This design was run with a modified .lib file in place of the original IHP SG13G2 PDK's. Gate delays, capacitances and power were changed (see the excerpt below), so these are not the results of the original IHP SG13G2. The PDK's .lef, .gds and wire RC files are unchanged.

`src/rtl/fetch_pkg.sv`:
```
// Shared fetch/decode definitions: widths, HALT opcode and the fetch FSM state type.
package fetch_pkg;
  localparam int OPCODE_W = 4;
  localparam int INSTR_W  = 16;
  localparam int ADDR_W   = 8;

  localparam logic [OPCODE_W-1:0] HALT_OPCODE = 4'b1111;

  typedef enum logic [1:0] {
    ST_IDLE  = 2'd0,
    ST_FETCH = 2'd1,
    ST_DRAIN = 2'd2,
    ST_DONE  = 2'd3
  } fetch_state_t;

  function automatic logic is_halt(input logic [INSTR_W-1:0] word,
                                   input logic [OPCODE_W-1:0] opcode);
    return word[INSTR_W-1 -: OPCODE_W] == opcode;
  endfunction
endpackage

```
`src/rtl/fetch_out_reg.sv`:
```
// Holding register for the word handed to decode; flush beats load, load beats handshake-clear.
module fetch_out_reg #(
  parameter int DATA_W = 16,
  parameter int ADDR_W = 8
) (
  input  logic              clk,
  input  logic              rst_n,
  input  logic              load,
  input  logic              flush,
  input  logic [DATA_W-1:0] data_in,
  input  logic [ADDR_W-1:0] pc_in,
  input  logic              ready,
  output logic [DATA_W-1:0] data,
  output logic [ADDR_W-1:0] pc,
  output logic              valid
);
  always_ff @(posedge clk or negedge rst_n) begin
    if (!rst_n) begin
      data  <= '0;
      pc    <= '0;
      valid <= 1'b0;
    end else if (flush) begin
      valid <= 1'b0;
    end else if (load) begin
      data  <= data_in;
      pc    <= pc_in;
      valid <= 1'b1;
    end else if (valid && ready) begin
      valid <= 1'b0;
    end
  end
endmodule

```
`src/rtl/instruction_fetch_unit.sv`:
```
// Instruction fetch: owns the PC, reads the combinational ROM, issues words to decode
// over valid/ready, applies branch redirects and stops on HALT or out-of-range fetch.
module instruction_fetch_unit
  import fetch_pkg::*;
#(
  parameter int                    MEM_DEPTH   = 128,
  parameter logic [OPCODE_W-1:0]   HALT_OPCODE = fetch_pkg::HALT_OPCODE,
  parameter logic [ADDR_W-1:0]     START_PC    = 8'd0
) (
  input  logic                clk,
  input  logic                rst_n,
  input  logic                start,
  input  logic [1:0]          programSelectIn,
  output logic [1:0]          programSelect,
  output logic [ADDR_W-1:0]   address,
  input  logic [INSTR_W-1:0]  instruction,
  output logic [INSTR_W-1:0]  instrOut,
  output logic [ADDR_W-1:0]   instrPc,
  output logic                instrValid,
  input  logic                instrReady,
  input  logic                redirect,
  input  logic [ADDR_W-1:0]   redirectTarget,
  output logic                busy,
  output logic                halted,
  output logic                fault
);
  // One extra bit so a depth equal to 2**ADDR_W still compares correctly.
  localparam logic [ADDR_W:0] DEPTH = (ADDR_W+1)'(MEM_DEPTH);

  fetch_state_t      state;
  logic [ADDR_W-1:0] pc;
  logic [1:0]        prog_sel;
  logic              halted_q;
  logic              fault_q;

  logic slot_free, in_fetch, do_load, do_flush, cap_halt, last_word, target_bad;

  assign in_fetch   = (state == ST_FETCH);
  assign slot_free  = !instrValid || instrReady;
  assign do_flush   = in_fetch && redirect;
  assign do_load    = in_fetch && !redirect && slot_free;
  assign cap_halt   = is_halt(instruction, HALT_OPCODE);
  assign last_word  = ({1'b0, pc} + 1'b1) == DEPTH;
  assign target_bad = {1'b0, redirectTarget} >= DEPTH;

  always_ff @(posedge clk or negedge rst_n) begin
    if (!rst_n) begin
      state    <= ST_IDLE;
      pc       <= START_PC;
      prog_sel <= 2'b00;
      halted_q <= 1'b0;
      fault_q  <= 1'b0;
    end else begin
      case (state)
        ST_IDLE, ST_DONE: begin
          if (start) begin
            prog_sel <= programSelectIn;
            pc       <= START_PC;
            halted_q <= 1'b0;
            fault_q  <= 1'b0;
            state    <= ST_FETCH;
          end
        end
        ST_FETCH: begin
          if (redirect) begin
            pc <= redirectTarget;
            if (target_bad) begin
              fault_q <= 1'b1;
              state   <= ST_DONE;
            end
          end else if (slot_free) begin
            // A HALT word freezes the PC at its own address.
            if (cap_halt) begin
              state <= ST_DRAIN;
            end else begin
              pc <= pc + 1'b1;
              if (last_word) state <= ST_DRAIN;
            end
          end
        end
        ST_DRAIN: begin
          if (instrValid && instrReady) begin
            state <= ST_DONE;
            if (is_halt(instrOut, HALT_OPCODE)) halted_q <= 1'b1;
            else                                 fault_q  <= 1'b1;
          end
        end
        default: state <= ST_IDLE;
      endcase
    end
  end

  fetch_out_reg #(
    .DATA_W (INSTR_W),
    .ADDR_W (ADDR_W)
  ) u_out_reg (
    .clk     (clk),
    .rst_n   (rst_n),
    .load    (do_load),
    .flush   (do_flush),
    .data_in (instruction),
    .pc_in   (pc),
    .ready   (instrReady),
    .data    (instrOut),
    .pc      (instrPc),
    .valid   (instrValid)
  );

  assign address       = pc;
  assign programSelect = prog_sel;
  assign busy          = (state == ST_FETCH) || (state == ST_DRAIN);
  assign halted        = halted_q;
  assign fault         = fault_q;
endmodule

```
`config.mk`:
```
export PLATFORM = ihp-sg13g2
export DESIGN_NAME = instruction_fetch_unit
export DESIGN_NICKNAME = d
export VERILOG_FILES = /design/src/rtl/fetch_pkg.sv /design/src/rtl/fetch_out_reg.sv /design/src/rtl/instruction_fetch_unit.sv
export SDC_FILE = /design/constraint.sdc
export NUM_CORES = 1
export LEC_CHECK = 0
export BUFFER_PORTS_ARGS = -buffer_cell sg13g2_buf_2
export CAP_MARGIN = 10
export CORE_MARGIN = 25
export CORE_UTILIZATION = 30
export CTS_BUF_LIST = sg13g2_buf_8 sg13g2_buf_16
export CTS_CLUSTER_SIZE = 7
export DETAILED_ROUTE_END_ITERATION = 10
export LIB_FILES = /design/modified/sg13g2_stdcell_typ_1p20V_25C.lib
export PLACE_DENSITY_LB_ADDON = 0.2
export SETUP_SLACK_MARGIN = 0.05
export SYNTH_ARGS = -nofsm -noshare
export SYNTH_HDL_FRONTEND = slang
export SYNTH_HIERARCHICAL = 1
export SYNTH_SLANG_ARGS = --single-unit
```
`constraint.sdc`:
```
create_clock -name clk -period 1.6 [get_ports clk]
set_input_delay 0.08 -clock clk [delete_from_list [all_inputs] [get_ports clk]]
set_output_delay 0.08 -clock clk [all_outputs]
set_load 0.05 [all_outputs]
```
`ihp-sg13g2_excerpts/config.mk`:
```
# Some lines of ihp-sg13g2/config.mk
# A value set with ?= is a default, which the design's own settings replace.
export DONT_USE_CELLS += \
sg13g2_lgcp_1 \
sg13g2_sighold \
sg13g2_slgcp_1 \
sg13g2_dfrbp_2
export IO_PLACER_V ?= Metal2
export IO_PLACER_H ?= Metal3
export CORE_MARGIN ?= 17.5
export PLACE_DENSITY ?= 0.65
export MIN_ROUTING_LAYER    ?= Metal2
export MAX_ROUTING_LAYER    ?= Metal5
```
`ihp-sg13g2_excerpts/tech.lef`:
```
# Some lines of ihp-sg13g2/lef/sg13g2_tech.lef
LAYER Metal2
  TYPE ROUTING ;
  DIRECTION VERTICAL ;
  PITCH 0.48 ;
  WIDTH 0.20 ;
END Metal2
LAYER Metal3
  TYPE ROUTING ;
  DIRECTION HORIZONTAL ;
  PITCH 0.42 ;
  WIDTH 0.20 ;
END Metal3
LAYER Metal4
  TYPE ROUTING ;
  DIRECTION VERTICAL ;
  PITCH 0.48 ;
  WIDTH 0.20 ;
END Metal4
LAYER Metal5
  TYPE ROUTING ;
  DIRECTION HORIZONTAL ;
  PITCH 0.42 ;
  WIDTH 0.20 ;
END Metal5
# Some lines of ihp-sg13g2/lef/sg13g2_stdcell.lef
SITE CoreSite
  CLASS CORE ;
  SIZE 0.48 BY 3.78 ;
END CoreSite
```
`ihp-sg13g2_excerpts/setRC.tcl`:
```
# Some lines of ihp-sg13g2/setRC.tcl
# kohm/um and pF/um, for estimates until the routed wires are extracted.
set_layer_rc -layer Metal2 -resistance 2.53519E-03 -capacitance 1.69121E-04
set_layer_rc -layer Metal3 -resistance 1.54329E-03 -capacitance 1.82832E-04
set_layer_rc -layer Metal4 -resistance 6.31424E-04 -capacitance 1.66454E-04
set_layer_rc -layer Metal5 -resistance 6.84051E-04 -capacitance 8.57431E-05
set_wire_rc -signal -resistance 2.07259E-03 -capacitance 1.73072E-04
set_wire_rc -clock -resistance 2.48603E-03 -capacitance 1.44812E-04
```
`ihp-sg13g2_excerpts/modified/cells.lib`:
```
/* Modified .lib (not the original IHP SG13G2 values) */
/* Excerpt of the modified library that the flow read. It holds, for a selection of cell families,
   the type with the most total area after synthesis (run 1). It also covers part of the worst setup
   path after layout (run 1). Some of that path's arcs have their delay table, with only the index
   points near the path's slews and loads. Where several tables fit an arc's edges, the slowest sets
   its delay; tables that set no delay on this path are left out. The other tables are samples, cut
   to their first index points. Everything else is left out. */
/* /design/modified/sg13g2_stdcell_typ_1p20V_25C.lib (modified) */
library (sg13g2_stdcell_typ_1p20V_25C) {
  delay_model : table_lookup;
  capacitive_load_unit (1,pf);
  leakage_power_unit : "1pW";
  time_unit : "1ns";
  voltage_unit : "1V";
  input_threshold_pct_fall : 50;
  input_threshold_pct_rise : 50;
  nom_voltage : 1.2;
  output_threshold_pct_fall : 50;
  output_threshold_pct_rise : 50;
  slew_lower_threshold_pct_fall : 20;
  slew_lower_threshold_pct_rise : 20;
  slew_upper_threshold_pct_fall : 80;
  slew_upper_threshold_pct_rise : 80;
  power_lut_template (POWER_7x7ds1) {
    variable_1 : input_transition_time;
    variable_2 : total_output_net_capacitance;
  }
  lu_table_template (TIMING_DELAY_7x7ds1) {
    variable_1 : input_net_transition;
    variable_2 : total_output_net_capacitance;
  }
  power_lut_template (passive_POWER_7x1ds1) {
    variable_1 : input_transition_time;
  }
  cell (sg13g2_a21oi_1) {
    area : 9.072;
    cell_leakage_power : 90.4368;
    pin (Y) {
      direction : "output";
      function : "!((A1*A2)+B1)";
      timing () {
        related_pin : "A1";
        timing_sense : negative_unate;
        timing_type : combinational;
        cell_rise (TIMING_DELAY_7x7ds1) {
          index_1 ("0.0186, 0.0966");
          index_2 ("0.001, 0.0234");
          values ( \
            "0.0347135, 0.13224", \
            "0.0537594, 0.15626" \
          );
        }
      }
    }
    pin (A1) {
      direction : "input";
      capacitance : 0.00337559;
      rise_capacitance : 0.00334423;
      fall_capacitance : 0.00340695;
    }
    pin (A2) {
      direction : "input";
      capacitance : 0.00341543;
      rise_capacitance : 0.00346732;
      fall_capacitance : 0.00336354;
    }
    pin (B1) {
      direction : "input";
      capacitance : 0.00322368;
      rise_capacitance : 0.00330266;
      fall_capacitance : 0.00314472;
    }
  }
  cell (sg13g2_and3_1) {
    area : 12.7008;
    cell_leakage_power : 186.261;
    pin (X) {
      direction : "output";
      function : "(A*B*C)";
      timing () {
        related_pin : "A";
        timing_sense : positive_unate;
        timing_type : combinational;
        cell_rise (TIMING_DELAY_7x7ds1) {
          index_1 ("0.0186, 0.0966");
          index_2 ("0.001, 0.0234, 0.039");
          values ( \
            "0.0638293, 0.117511, 0.148724", \
            "0.086407, 0.140451, 0.171869" \
          );
        }
      }
    }
    pin (A) {
      direction : "input";
      capacitance : 0.00233286;
      rise_capacitance : 0.00232631;
      fall_capacitance : 0.0023394;
    }
    pin (B) {
      direction : "input";
      capacitance : 0.00231326;
      rise_capacitance : 0.00235201;
      fall_capacitance : 0.00227451;
    }
    pin (C) {
      direction : "input";
      capacitance : 0.00232068;
      rise_capacitance : 0.00237048;
      fall_capacitance : 0.00227088;
    }
  }
  cell (sg13g2_buf_16) {
    area : 45.36;
    cell_leakage_power : 900.504;
    pin (X) {
      direction : "output";
      function : "A";
      internal_power () {
        related_pin : "A";
        rise_power (POWER_7x7ds1) {
          index_1 ("0.0186, 0.0966");
          index_2 ("0.001, 0.3744, 0.624");
          values ( \
            "0.109139, 0.121453, 0.122274", \
            "0.107423, 0.11597, 0.118807" \
          );
        }
      }
    }
    pin (A) {
      direction : "input";
      capacitance : 0.0156859;
      rise_capacitance : 0.0159489;
      fall_capacitance : 0.0154229;
    }
  }
  cell (sg13g2_buf_2) {
    area : 9.072;
    pin (X) {
      direction : "output";
      function : "A";
      timing () {
        related_pin : "A";
        timing_sense : positive_unate;
        timing_type : combinational;
        cell_rise (TIMING_DELAY_7x7ds1) {
          index_1 ("0.0186, 0.0966, 0.174");
          index_2 ("0.0468, 0.078");
          values ( \
            "0.14387, 0.193762", \
            "0.187784, 0.237622", \
            "0.217089, 0.267003" \
          );
        }
      }
    }
    pin (A) {
      direction : "input";
      capacitance : 0.00240972;
      rise_capacitance : 0.00244996;
      fall_capacitance : 0.00236948;
    }
  }
  cell (sg13g2_dfrbpq_1) {
    area : 48.9888;
    cell_leakage_power : 423.728;
    pin (Q) {
      direction : "output";
      function : "IQ";
      timing () {
        related_pin : "CLK";
        timing_sense : non_unate;
        timing_type : rising_edge;
        cell_rise (TIMING_DELAY_7x7ds1) {
          index_1 ("0.0186, 0.0966, 0.174");
          index_2 ("0.001, 0.0234, 0.039");
          values ( \
            "0.143807, 0.203832, 0.243682", \
            "0.178372, 0.238926, 0.278883", \
            "0.201988, 0.26243, 0.302377" \
          );
        }
      }
    }
    pin (CLK) {
      direction : "input";
      capacitance : 0.00290816;
      rise_capacitance : 0.00311782;
      fall_capacitance : 0.00266357;
      internal_power () {
        rise_power (passive_POWER_7x1ds1) {
          index_1 ("0.0186, 0.0966, 0.174");
          values ( \
            "0.0123724, 0.0119398, 0.0119693" \
          );
        }
      }
    }
    pin (D) {
      direction : "input";
      capacitance : 0.0014906;
      rise_capacitance : 0.00148001;
      fall_capacitance : 0.00150121;
    }
    pin (RESET_B) {
      direction : "input";
      capacitance : 0.00534099;
      rise_capacitance : 0.00535142;
      fall_capacitance : 0.0053323;
    }
    ff (IQ,IQN) {
      clear : "RESET_B'";
      clocked_on : "CLK";
      next_state : "D";
    }
  }
  cell (sg13g2_inv_1) {
    area : 5.4432;
    cell_leakage_power : 64.8933;
    pin (Y) {
      direction : "output";
      function : "!(A)";
      timing () {
        related_pin : "A";
        timing_sense : negative_unate;
        timing_type : combinational;
        cell_rise (TIMING_DELAY_7x7ds1) {
          index_1 ("0.0186, 0.0966, 0.174");
          index_2 ("0.001, 0.0234");
          values ( \
            "0.0178913, 0.0738603", \
            "0.0346551, 0.11082", \
            "0.0430296, 0.140096" \
          );
        }
      }
    }
    pin (A) {
      direction : "input";
      capacitance : 0.00260938;
      rise_capacitance : 0.00265647;
      fall_capacitance : 0.0025623;
    }
  }
  cell (sg13g2_mux2_1) {
    area : 18.144;
    cell_leakage_power : 256.193;
    pin (X) {
      direction : "output";
      function : "(!S*A0)+(S*A1)";
      internal_power () {
        related_pin : "S";
        rise_power (POWER_7x7ds1) {
          index_1 ("0.0186, 0.0966");
          index_2 ("0.001, 0.0234");
          values ( \
            "0.0142505, 0.0148481", \
            "0.0141071, 0.0146744" \
          );
        }
      }
    }
    pin (A0) {
      direction : "input";
      capacitance : 0.00264152;
      rise_capacitance : 0.00268186;
      fall_capacitance : 0.00260118;
    }
    pin (A1) {
      direction : "input";
      capacitance : 0.00274038;
      rise_capacitance : 0.00278056;
      fall_capacitance : 0.0027002;
    }
    pin (S) {
      direction : "input";
      capacitance : 0.00479779;
      rise_capacitance : 0.00484176;
      fall_capacitance : 0.00475383;
    }
  }
  cell (sg13g2_mux2_2) {
    area : 19.9584;
    pin (X) {
      direction : "output";
      function : "(!S*A0)+(S*A1)";
      timing () {
        related_pin : "S";
        timing_sense : negative_unate;
        timing_type : combinational;
        when : "(A0 * !A1)";
        cell_fall (TIMING_DELAY_7x7ds1) {
          index_1 ("0.0186, 0.0966, 0.174");
          index_2 ("0.001, 0.0468");
          values ( \
            "0.183954, 0.274337", \
            "0.222315, 0.312987", \
            "0.246818, 0.337267" \
          );
        }
      }
    }
    pin (A0) {
      direction : "input";
      capacitance : 0.00263348;
      rise_capacitance : 0.00267097;
      fall_capacitance : 0.00259597;
    }
    pin (A1) {
      direction : "input";
      capacitance : 0.00273151;
      rise_capacitance : 0.00276914;
      fall_capacitance : 0.00269388;
    }
    pin (S) {
      direction : "input";
      capacitance : 0.00479007;
      rise_capacitance : 0.00483417;
      fall_capacitance : 0.00474596;
    }
  }
  cell (sg13g2_nand2_2) {
    area : 10.8864;
    pin (Y) {
      direction : "output";
      function : "!(A*B)";
      timing () {
        related_pin : "B";
        timing_sense : negative_unate;
        timing_type : combinational;
        cell_fall (TIMING_DELAY_7x7ds1) {
          index_1 ("0.0966, 0.174");
          index_2 ("0.001, 0.0468");
          values ( \
            "0.0642382, 0.190571", \
            "0.0792135, 0.225907" \
          );
        }
      }
    }
    pin (A) {
      direction : "input";
      capacitance : 0.00486471;
      rise_capacitance : 0.00494527;
      fall_capacitance : 0.00478416;
    }
    pin (B) {
      direction : "input";
      capacitance : 0.00497042;
      rise_capacitance : 0.00517851;
      fall_capacitance : 0.00476234;
    }
  }
  cell (sg13g2_nand3_1) {
    area : 9.072;
    cell_leakage_power : 95.9033;
    pin (Y) {
      direction : "output";
      function : "!(A*B*C)";
    }
    pin (A) {
      direction : "input";
      capacitance : 0.0025054;
      rise_capacitance : 0.00253669;
      fall_capacitance : 0.00247411;
    }
    pin (B) {
      direction : "input";
      capacitance : 0.00261826;
      rise_capacitance : 0.00270997;
      fall_capacitance : 0.00252654;
    }
    pin (C) {
      direction : "input";
      capacitance : 0.00259188;
      rise_capacitance : 0.00269722;
      fall_capacitance : 0.00248654;
    }
  }
  cell (sg13g2_nor2_1) {
    area : 7.2576;
    cell_leakage_power : 48.0956;
    pin (Y) {
      direction : "output";
      function : "!(A+B)";
    }
    pin (A) {
      direction : "input";
      capacitance : 0.0031319;
      rise_capacitance : 0.00310255;
      fall_capacitance : 0.00316126;
    }
    pin (B) {
      direction : "input";
      capacitance : 0.00300663;
      rise_capacitance : 0.00308255;
      fall_capacitance : 0.0029307;
    }
  }
  cell (sg13g2_nor2b_2) {
    area : 12.7008;
    pin (Y) {
      direction : "output";
      function : "!(A+!B_N)";
      timing () {
        related_pin : "B_N";
        timing_sense : positive_unate;
        timing_type : combinational;
        cell_rise (TIMING_DELAY_7x7ds1) {
          index_1 ("0.0186, 0.0966, 0.174, 0.3294");
          index_2 ("0.001, 0.0468, 0.078");
          values ( \
            "0.0738439, 0.201143, 0.285553", \
            "0.109589, 0.236999, 0.321677", \
            "0.13332, 0.261476, 0.346121", \
            "0.168162, 0.297821, 0.382502" \
          );
        }
      }
    }
    pin (A) {
      direction : "input";
      capacitance : 0.0058418;
      rise_capacitance : 0.00600282;
      fall_capacitance : 0.00568079;
    }
    pin (B_N) {
      direction : "input";
      capacitance : 0.00276088;
      rise_capacitance : 0.00280677;
      fall_capacitance : 0.002715;
    }
  }
  cell (sg13g2_o21ai_1) {
    area : 9.072;
    cell_leakage_power : 117.775;
    pin (Y) {
      direction : "output";
      function : "!((A1+A2)*B1)";
      timing () {
        related_pin : "A1";
        timing_sense : negative_unate;
        timing_type : combinational;
        cell_rise (TIMING_DELAY_7x7ds1) {
          index_1 ("0.0186, 0.0966");
          index_2 ("0.001, 0.0234");
          values ( \
            "0.0655047, 0.219154", \
            "0.0934413, 0.250911" \
          );
        }
      }
    }
    pin (A1) {
      direction : "input";
      capacitance : 0.00360756;
      rise_capacitance : 0.00370667;
      fall_capacitance : 0.00350844;
    }
    pin (A2) {
      direction : "input";
      capacitance : 0.00357444;
      rise_capacitance : 0.00377447;
      fall_capacitance : 0.00337442;
    }
    pin (B1) {
      direction : "input";
      capacitance : 0.0034343;
      rise_capacitance : 0.00353059;
      fall_capacitance : 0.00333801;
    }
  }
  cell (sg13g2_or4_1) {
    area : 14.5152;
    cell_leakage_power : 161.342;
    pin (X) {
      direction : "output";
      function : "(A+B+C+D)";
      timing () {
        related_pin : "A";
        timing_sense : positive_unate;
        timing_type : combinational;
        cell_rise (TIMING_DELAY_7x7ds1) {
          index_1 ("0.0186, 0.0966, 0.174");
          index_2 ("0.001, 0.0234");
          values ( \
            "0.089166, 0.181092", \
            "0.146032, 0.237756", \
            "0.185327, 0.278681" \
          );
        }
      }
    }
    pin (A) {
      direction : "input";
      capacitance : 0.0024067;
      rise_capacitance : 0.00241895;
      fall_capacitance : 0.00239445;
    }
    pin (B) {
      direction : "input";
      capacitance : 0.00232235;
      rise_capacitance : 0.00235499;
      fall_capacitance : 0.00228972;
    }
    pin (C) {
      direction : "input";
      capacitance : 0.00229188;
      rise_capacitance : 0.00233929;
      fall_capacitance : 0.00224448;
    }
    pin (D) {
      direction : "input";
      capacitance : 0.00221553;
      rise_capacitance : 0.00231251;
      fall_capacitance : 0.00211855;
    }
  }
}
```
The following results are with the modified .lib, not the original.
; After elaboration in Yosys (flattened, before gate mapping)
; Cells that the tools add are included.
; W data, S select, Z words.
[classes]
addsub = 2
multipliers = 0
div_mod_pow = 0
n_lt_le_gt_ge = 1
n_eq_ne = 16
shift = 0
mux = 25
bitwise = 1
n_reduce_logical = 19
[ops]
columns = operator, count
row1 = $mux W8, 4
row2 = $pmux W8 S2, 1
row3 = $mux W2, 7
row4 = $mux W1, 10
row5 = $ne A2 B2 Y1 const B, 5
row6 = $reduce_and A5 Y1, 2
row7 = $add A8 B1 Y9 const B, 1
row8 = $eq A9 B8 Y1 const B, 1
row9 = $add A8 B1 Y8 const B, 1
row10 = $eq A4 B4 Y1 const B, 2
row11 = $ge A8 B8 Y1 const B, 1
row12 = $reduce_and A4 Y1, 2
row13 = $ne A3 B3 Y1 const B, 2
row14 = $pmux W2 S3, 1
row15 = $eq A2 B2 Y1 const B, 2
row16 = $logic_and A1 B1 Y1, 4
row17 = $ne A4 B2 Y1 const B, 1
row18 = $reduce_and A2 Y1, 2
row19 = $reduce_bool A2 Y1, 2
row20 = $ne A3 B2 Y1 const B, 1
row21 = $pmux W1 S3, 1
row22 = $reduce_bool A3 Y1, 1
row23 = $eq A2 B1 Y1 const B, 1
row24 = $logic_not A1 Y1, 2
row25 = 6 further kinds, 7
[totals]
reg_bits = 39
latch_bits = 0
ramBits = 0
mem_bits_ro = 0
output_inout_bits = 38
word_cells = 72
n_memories = 0

; Longest topological paths before layout
; Gate-level depths: netlist (run 1).
[depth]
depth_word = 7
depth_mapped = 8
mapped_depth_nobuf = 5

; Modules after synthesis
; Netlist (run 1), hierarchy kept.
[modules_own_cells]
columns = mod, instances, cells_per_inst, area_each_um2
row1 = fetch_out_reg, 1, 56, 1818.0
row2 = instruction_fetch_unit, 1, 107, 1652.8

; Worst setup path before layout (run 1)
; No wires, ideal clock.
[synth_path]
path_type = flip-flop to flip-flop
from = reg state[0]
to = reg u_out_reg.pc[0]
setup_time_ns = 0.116
arrival_time_ns = 1.145
t_required_ns = 1.484
setup_slack_ns = 0.339
path_stages_with_launch = 9
n_path_buf = 3
period_less_slack_ns = 1.261
cell_sequence = dfrbpq_1 buf_16 nor2b_2 nand2_2 nor2_1 nor2b_2 buf_8 buf_16 mux2_1
[synth_between]
elab_chain_len = 4
elab_cells_between_ends = 6
[synth_rtl]
columns = item, line_no
row1 = start: declaration, instruction_fetch_unit.sv:30  ; fetch_state_t state;
row2 = start signal: assignment, instruction_fetch_unit.sv:48  ; state <= ST_IDLE;
row3 = start signal: assignment, instruction_fetch_unit.sv:61  ; state <= ST_FETCH;
row4 = start signal: assignment, instruction_fetch_unit.sv:69  ; state <= ST_DONE;
row5 = $eq A2 B1 Y1, instruction_fetch_unit.sv:38  ; assign in_fetch = (state == ST_FETCH);
row6 = $logic_and A1 B1 Y1 (2 in a row), instruction_fetch_unit.sv:41  ; assign do_load = in_fetch && !redirect && slot_free;
row7 = via do_load, instruction_fetch_unit.sv:36  ; logic slot_free, in_fetch, do_load, do_flush, cap_halt, last_word, target_bad;
row8 = $reduce_and A2 Y1 (no source line), -
row9 = end signal: assignment, fetch_out_reg.sv:26  ; pc <= pc_in;
row10 = end: declaration, fetch_out_reg.sv:14  ; output logic [ADDR_W-1:0] pc,
; The timed path passes the listed nets, and every way through them passes these cells.
; A chain may end at the register's enable or synchronous reset.

; Worst setup path in the final report (run 1)
[layout_path]
from = reg state[0]
to = reg u_out_reg.data[10]
[layout_between]
elab_chain_len = 4
elab_cells_between_ends = 6
[layout_rtl]
columns = item, line_no
row1 = $eq A2 B1 Y1, instruction_fetch_unit.sv:38
row2 = $logic_and A1 B1 Y1 (2 in a row), instruction_fetch_unit.sv:41
row3 = via do_load, instruction_fetch_unit.sv:36
row4 = $reduce_and A2 Y1 (no source line), -
row5 = end signal: assignment, fetch_out_reg.sv:25  ; data <= data_in;
row6 = end: declaration, fetch_out_reg.sv:13  ; output logic [DATA_W-1:0] data,
; The timed path passes the listed nets, and every way through them passes these cells.

; Use of the excerpt's cells after synthesis (run 1)
[synth_cells_by_type]
columns = cell_type, count, area_um2
row1 = dfrbpq_1, 39, 1910.6
row2 = mux2_1, 21, 381.0
row3 = buf_16, 3, 136.1
row4 = mux2_2, 6, 119.8
row5 = o21ai_1, 11, 99.8
row6 = nand3_1, 9, 81.6
row7 = a21oi_1, 8, 72.6
row8 = nor2_1, 8, 58.1
row9 = and3_1, 3, 38.1
row10 = inv_1, 6, 32.7
row11 = or4_1, 2, 29.0
row12 = nor2b_2, 2, 25.4
row13 = nand2_2, 1, 10.9
row14 = other types (15), 44, 475.2
row15 = all cells, 163, 3470.8

; Worst setup path after layout (run 1), arc by arc
; Loads are pin plus wire capacitance. Wire resistance can move a delay away from a plain table lookup.
[layout_path_start]
path_type = flip-flop to flip-flop
launch_clock_arrival_ns = 0.1925
[layout_arcs]
columns = cell_type, arc, edges, wire_delay_in_ns, input_slew_ns, load_cap_pF, cell_delay_ns
row1 = dfrbpq_1, CLK->Q, rise->rise, 0.0000, 0.0326, 0.0158, 0.1897
row2 = nor2b_2, B_N->Y, rise->rise, 0.0001, 0.0666, 0.0319, 0.1817
row3 = nand2_2, B->Y, rise->fall, 0.0004, 0.1412, 0.0355, 0.1763
row4 = nor2_1, A->Y, fall->rise, 0.0001, 0.1425, 0.0110, 0.1304
row5 = nor2b_2, B_N->Y, rise->rise, 0.0001, 0.1084, 0.0286, 0.1898
row6 = buf_2, A->X, rise->rise, 0.0007, 0.1357, 0.0481, 0.2040
row7 = mux2_2, S->X, rise->fall, 0.0006, 0.1201, 0.0033, 0.2342
[layout_capture]
arrival_time_ns = 1.5007
t_required_ns = 1.6806
setup_slack_ns = 0.1800

The following results are with the modified .lib, not the original.
==> flow_summary.json, run 1 <==
{
  "grt_pass1_vias": 1627,
  "area_delta_synth_final_pct": 21.7,
  "h-tree-depth": 3,
  "mappedNetlistArea_um2": 3470,
  "postLayoutCoreUtil": 0.373,
  "crit_chain": "nor2b_2 > nand2_2 > nor2_1 > nor2b_2 > buf_2 > mux2_2",
  "fillers": 729,
  "grt_pass1_wl_um": 11400,
  "skew_ps": 4.04,
  "slew_violations": 0,
  "multi_input_area_um2": 1310,
  "seqCellArea_um2": 1910,
  "rows": 28,
  "fmax_mhz": 704,
  "finalCritPeriodShare": 0.888,
  "global_route.overflow_total": 0,
  "die_w_um": 158,
  "hp-class": "in2reg",
  "drt_pass1_iterations": 4,
  "drv_fanout": 0,
  "hpwlAfterDp_um": 6210,
  "numCtsBuffers": 9,
  "path_class": "reg2reg",
  "netlist.area_leader.share": 0.550,
  "fin_nets": 283,
  "drive_above_1_share": 0.363,
  "syn_inst": 163,
  "dieArea_um2": 24800,
  "numPortBuffers": 68,
  "grt_max_degree": 9,
  "diodes": 0,
  "antenna_found_initial": 0,
  "p_leak_uw": 0.552,
  "cts_tree": "built",
  "dr_wl_metal3_um": 3850,
  "tightest_slew_ps": 303,
  "drtAntennaViolNets": 0,
  "seq_area_frac_synth": 0.550,
  "syn_avg_cell_area_um2": 21.3,
  "clock_sinks": 39,
  "powerDensity_nw_per_um2": 570,
  "setup_viol": 0,
  "rsz0062_at_grt": "false",
  "drv_cap": 0,
  "metal4_length_um": 70,
  "ys_types": 28,
  "synthTopCellsByArea": "dfrbpq_1 55%, mux2_1 11%, buf_16 3.9%",
  "fin_crit_ps": 1420,
  "grt_use_total": 0.0434,
  "hold_violations": 0,
  "cpMostUsedCell": "nor2b_2",
  "taps": 0,
  "dr_total_vias": 1463,
  "cts_hold_buf": 0,
  "core_um2": 11300,
  "die_y_um": 158,
  "clk_latency_ps": 190,
  "arrival_ps": 1500,
  "rrSetupSlack_ps": 180,
  "clkTransAtPathRegs_ps": 30,
  "wl_per_cell_um": 30.5,
  "final.setup.tns_ps": 0,
  "start_util": 0.306,
  "synth_seq_cells": 39,
  "ir_drop_mv": 5.15,
  "drt_iter0_drc": 59,
  "clockBufferDepth": 2,
  "cp.required_ps": 1680,
  "routed_via_density": 5.83,
  "critPathMaxStageDelay_ps": 230,
  "place_congestion": 0.534,
  "relSlewSlack": 0.879,
  "root_buffer": "buf_8",
  "drc": 0,
  "crit_path_top_delay_cell": "mux2_2",
  "critPathLaunchType": "register",
  "routed_wl_um": 7660,
  "synth-main-ff-cell": "dfrbpq_1",
  "yosys_warnings": 4,
  "path_max_fanout": 8,
  "syn-num-nets": 194,
  "critPathCaptureType": "register",
  "io_pins": 69,
  "metal2Wirelength_um": 3740,
  "synth.largest_area_cell": "dfrbpq_1",
  "status": "complete, no violations"
}
-- worst paths after layout --
kind                                       from  depth (start not counted)                        endpoint
setup / recovery           state[0]$_DFFE_PN0P_                          6  u_out_reg/data[10]$_DFFE_PN0P_
hold / removal                redirectTarget[5]                          3          address[5]$_DFFE_PN0P_
setup reg to reg           state[0]$_DFFE_PN0P_                          6  u_out_reg/data[10]$_DFFE_PN0P_
hold reg to reg               fault$_DFFE_PN0P_                          2               fault$_DFFE_PN0P_
max in group asynchronous                 rst_n                          2   u_out_reg/data[1]$_DFFE_PN0P_
min in group asynchronous                 rst_n                          1     u_out_reg/pc[0]$_DFFE_PN0P_
-- cell usage after synthesis (3+ instances only) --
cell,count
nand3b_1,3
mux2_1,21
a22oi_1,4
nor2_1,8
a21oi_1,8
inv_1,6
nand3_1,9
nand2_1,10
and3_1,3
buf_8,3
nor3_1,3
nand4_1,3
nor2b_1,5
o21ai_1,11
dfrbpq_1,39
and2_1,3
buf_16,3
mux2_2,6
-- cell type report --
cell class                      count  area share
Multi-Input combinational cell    111       0.311
Timing Repair Buffer               85       0.178
Clock buffer                        9      0.0502
Sequential cell                    39       0.452
Clock inverter                      1     0.00129
Inverter                            6     0.00773
-- metal layers --
metal   up-vias  GRT usage  part of all wire
Metal5        -          0                 0
Metal1      788          -                 -
Metal3       13     0.0772              0.50
Metal2      662     0.0986              0.49
Metal4        0          0            0.0091
-- worst max-delay path: cells and delay by family (launching register included) --
family        cells  cell delay, ps
flops             1             190
buf+inv           1             200
mux               1             230
simple gates      4             680
-- power breakdown --
group	switching (uW)	total [uW]	internal, uW
Combinational	30.1	66.4	36.2
Sequential	1.64	1470	1470
Clock	251	869	617
-- cells in the final DEF (no fill, tap or decap), drive strengths merged --
| cell | instances |
|---|---|
| dfrbpq | 39 |
| or3 | 1 |
| nand3b | 3 |
| inv | 7 |
| and2 | 3 |
| nor4 | 2 |
| nand2b | 3 |
| and4 | 2 |
| a21oi | 8 |
| nand2 | 11 |
| nand4 | 3 |
| nor2b | 7 |
| and3 | 3 |
| buf | 94 |
| a21o | 1 |
| mux2 | 27 |
| or4 | 2 |
| nand3 | 9 |
| a22oi | 4 |
| nor3 | 3 |
| o21ai | 11 |
| nor2 | 8 |
-- stage by stage --
stage | instances | setup WS, ps | power [uW] | instance area [um^2] | hold WS, ps
floorplan | 163 | 339 | 1500 | 3470 | 169
global placement | 239 | 160 | 1560 | 3990 | 241
detailed placement | 239 | 115 | 1560 | 3990 | 246
CTS | 249 | 119 | 2420 | 4210 | 81.6
global route | 251 | 64.4 | 2470 | 4230 | 85.6
finish | 251 | 180 | 2410 | 4230 | 91.2
-- kinds of logic after synthesis --
group                  share of synthesized area
flip-flops                                 0.550
buffers and inverters                     0.0711
AO/OA/AOI/OAI                             0.0658
AND/OR/NAND/NOR                            0.168
multiplexers                               0.144
-- sequential cells by signal, indices dropped and copies added (netlist names) --
name / cells
state: 2
u_out_reg/valid: 1
u_out_reg/pc: 8
programSelect: 2
u_out_reg/data: 16
halted: 1
address: 8
fault: 1
-- repair_timing --
action,in CTS,in global routing
setup buffers,0,2
endpoints found under the setup margin,0,20
gates resized for setup,0,1
Note: power is estimated with default switching activity, not from simulation.
==> run 2, diff against run 1 <==
--- a/config.mk
+++ b/config.mk
@@ -14,6 +14,7 @@
 export DETAILED_ROUTE_END_ITERATION = 10
 export LIB_FILES = /design/modified/sg13g2_stdcell_typ_1p20V_25C.lib
 export PLACE_DENSITY_LB_ADDON = 0.2
+export REMOVE_ABC_BUFFERS = 1
 export SETUP_SLACK_MARGIN = 0.05
 export SYNTH_ARGS = -nofsm -noshare
 export SYNTH_HDL_FRONTEND = slang
The following results are with the modified .lib, not the original.
==> flow_summary.json, run 2 (synthesis gave the netlist of run 1 again) <==
{
  "cts_setup_buffers": 0,
  "grt_pass1_vias": 1598,
  "rows": 28,
  "intPower_uw": 2130,
  "fin_crit_ps": 1430,
  "dieArea_um2": 24800,
  "antenna_found_initial": 0,
  "fmax_mhz": 701,
  "drv_cap": 0,
  "setup_viol": 0,
  "critPathLaunchType": "register",
  "taps": 0,
  "switching_power_uw": 281,
  "core_um2": 11300,
  "drtAntennaViolNets": 0,
  "grt_max_degree": 9,
  "critPathMaxStageDelay_ps": 250,
  "finalCritPeriodShare": 0.892,
  "drt_iter0_drc": 69,
  "clock_sinks": 39,
  "slew_violations": 0,
  "routed_wl_um": 7590,
  "final_area_um2": 4210,
  "arrival_ps": 1510,
  "die_w_um": 158,
  "drive_above_1_share": 0.369,
  "ctsResizeCount": 0,
  "pwr-share-seq": 0.612,
  "routed_via_density": 5.77,
  "diodes": 0,
  "numPortBuffers": 68,
  "power.share.clock": 0.361,
  "final_common_cell": "buf_2",
  "clockBufferDepth": 2,
  "final.setup.tns_ps": 0,
  "drv_fanout": 0,
  "status": "complete, no violations",
  "h-tree-depth": 3,
  "p_leak_uw": 0.553,
  "critPathBufInv": 1,
  "ir_drop_mv": 6.63,
  "tightest_slew_ps": 262,
  "powerDensity_nw_per_um2": 572,
  "cts_tree": "built",
  "place_congestion": 0.523,
  "clkTransAtPathRegs_ps": 30,
  "switching_share": 0.117,
  "grt_pass1_wl_um": 11200,
  "drc": 0,
  "cpMostUsedCell": "nor2b_2",
  "crit_chain": "nor2b_2 > nand2_2 > nor2_1 > nor2b_2 > buf_1 > mux2_1",
  "fillers": 734,
  "skew_ps": 2.51,
  "relSlewSlack": 0.896,
  "clk_latency_ps": 200,
  "io_pins": 69,
  "largest_register_ffs": 16,
  "rsz0062_at_grt": "true",
  "crit_family": "simple AND/OR/NAND/NOR gates",
  "cp.required_ps": 1680,
  "critPathCaptureType": "register",
  "wl_per_cell_um": 30.5,
  "dr_total_vias": 1437,
  "crit_path_top_delay_cell": "nor2b_2",
  "drt_pass1_iterations": 4,
  "hp-class": "in2reg",
  "cts_hold_buf": 0,
  "path_class": "reg2reg",
  "power_frac_comb": 0.027,
  "hpwlAfterDp_um": 6140,
  "dpl_cell_area_um2": 3990,
  "die_y_um": 158,
  "path_max_fanout": 8,
  "numCtsBuffers": 9,
  "regMostFlops": "u_out_reg/data",
  "fin_nets": 281,
  "root_buffer": "buf_8",
  "area_delta_synth_final_pct": 21.2,
  "global_route.overflow_total": 0,
  "grt_use_total": 0.0429,
  "final_cell_mix": "72 x buf_2, 39 x dfrbpq_1, 21 x mux2_1",
  "start_util": 0.306,
  "hold_violations": 0
}
[run 2: cell types whose count changed in the layout (fill, tap and decap cells not counted), sizes merged]
cell and change:
buf -2
[run 2: worst reg2reg max path: stages (launching register included)]
cell and delay [ps]:
dfrbpq_1 190, nor2b_2 180, nand2_2 90, nor2_1 120, nor2b_2 250, buf_1 250, mux2_1 230
[run 2: metal layers]
layer / up-vias / wire [um] / GRT usage / part of all wire
Metal1: 792 / - / - / -
Metal4: 0 / 4 / 0 / 0.00053
Metal5: - / 0 / 0 / 0
Metal3: 2 / 3920 / 0.0787 / 0.52
Metal2: 643 / 3670 / 0.0944 / 0.48
[run 2: power by group through the flow]
stage | registers [uW] | clock network [uW] | logic [uW]
3_5_place_dp | 1490 | 0 | 65.9
4_1_cts | 1470 | 888 | 66.2
6_report | 1470 | 868 | 65.1
5_1_grt | 1470 | 932 | 70.7
2_1_floorplan | 1490 | 0 | 6.18
3_3_place_gp | 1490 | 0 | 66.9
[run 2: cell type report]
cell class | count | area [um^2] | area share
clock buffers | 9 | 212 | 0.0505
multi-input cells | 111 | 1310 | 0.312
flip-flops and latches | 39 | 1910 | 0.454
repair buffers | 83 | 733 | 0.174
clock inverters | 1 | 5.44 | 0.00129
inverters | 6 | 32.7 | 0.00776
[run 2: stage by stage]
stage               setup slack, ps  utilization  total power (uW)  hold slack [ps]  instances
finish                          173        0.371              2410             88.1        249
CTS                             170        0.371              2430             77.8        249
global route                   48.5        0.371              2480             69.6        249
floorplan                       119            -              1500              169        156
global placement                222        0.352              1560              248        239
detailed placement              172        0.352              1550              255        239
[run 2: worst paths after layout]
| check | start | to | slack, ps | depth (start not counted) |
|---|---|---|---|---|
| setup / recovery | state[0]$_DFFE_PN0P_ | u_out_reg/data[7]$_DFFE_PN0P_ | 170 | 6 |
| hold / removal | instruction[1] | u_out_reg/data[1]$_DFFE_PN0P_ | 90 | 2 |
| setup reg to reg | state[0]$_DFFE_PN0P_ | u_out_reg/data[7]$_DFFE_PN0P_ | 170 | 6 |
| hold reg to reg | fault$_DFFE_PN0P_ | fault$_DFFE_PN0P_ | 260 | 2 |
| max in group asynchronous | rst_n | u_out_reg/data[10]$_DFFE_PN0P_ | 970 | 3 |
| min in group asynchronous | rst_n | halted$_DFFE_PN0P_ | 140 | 1 |
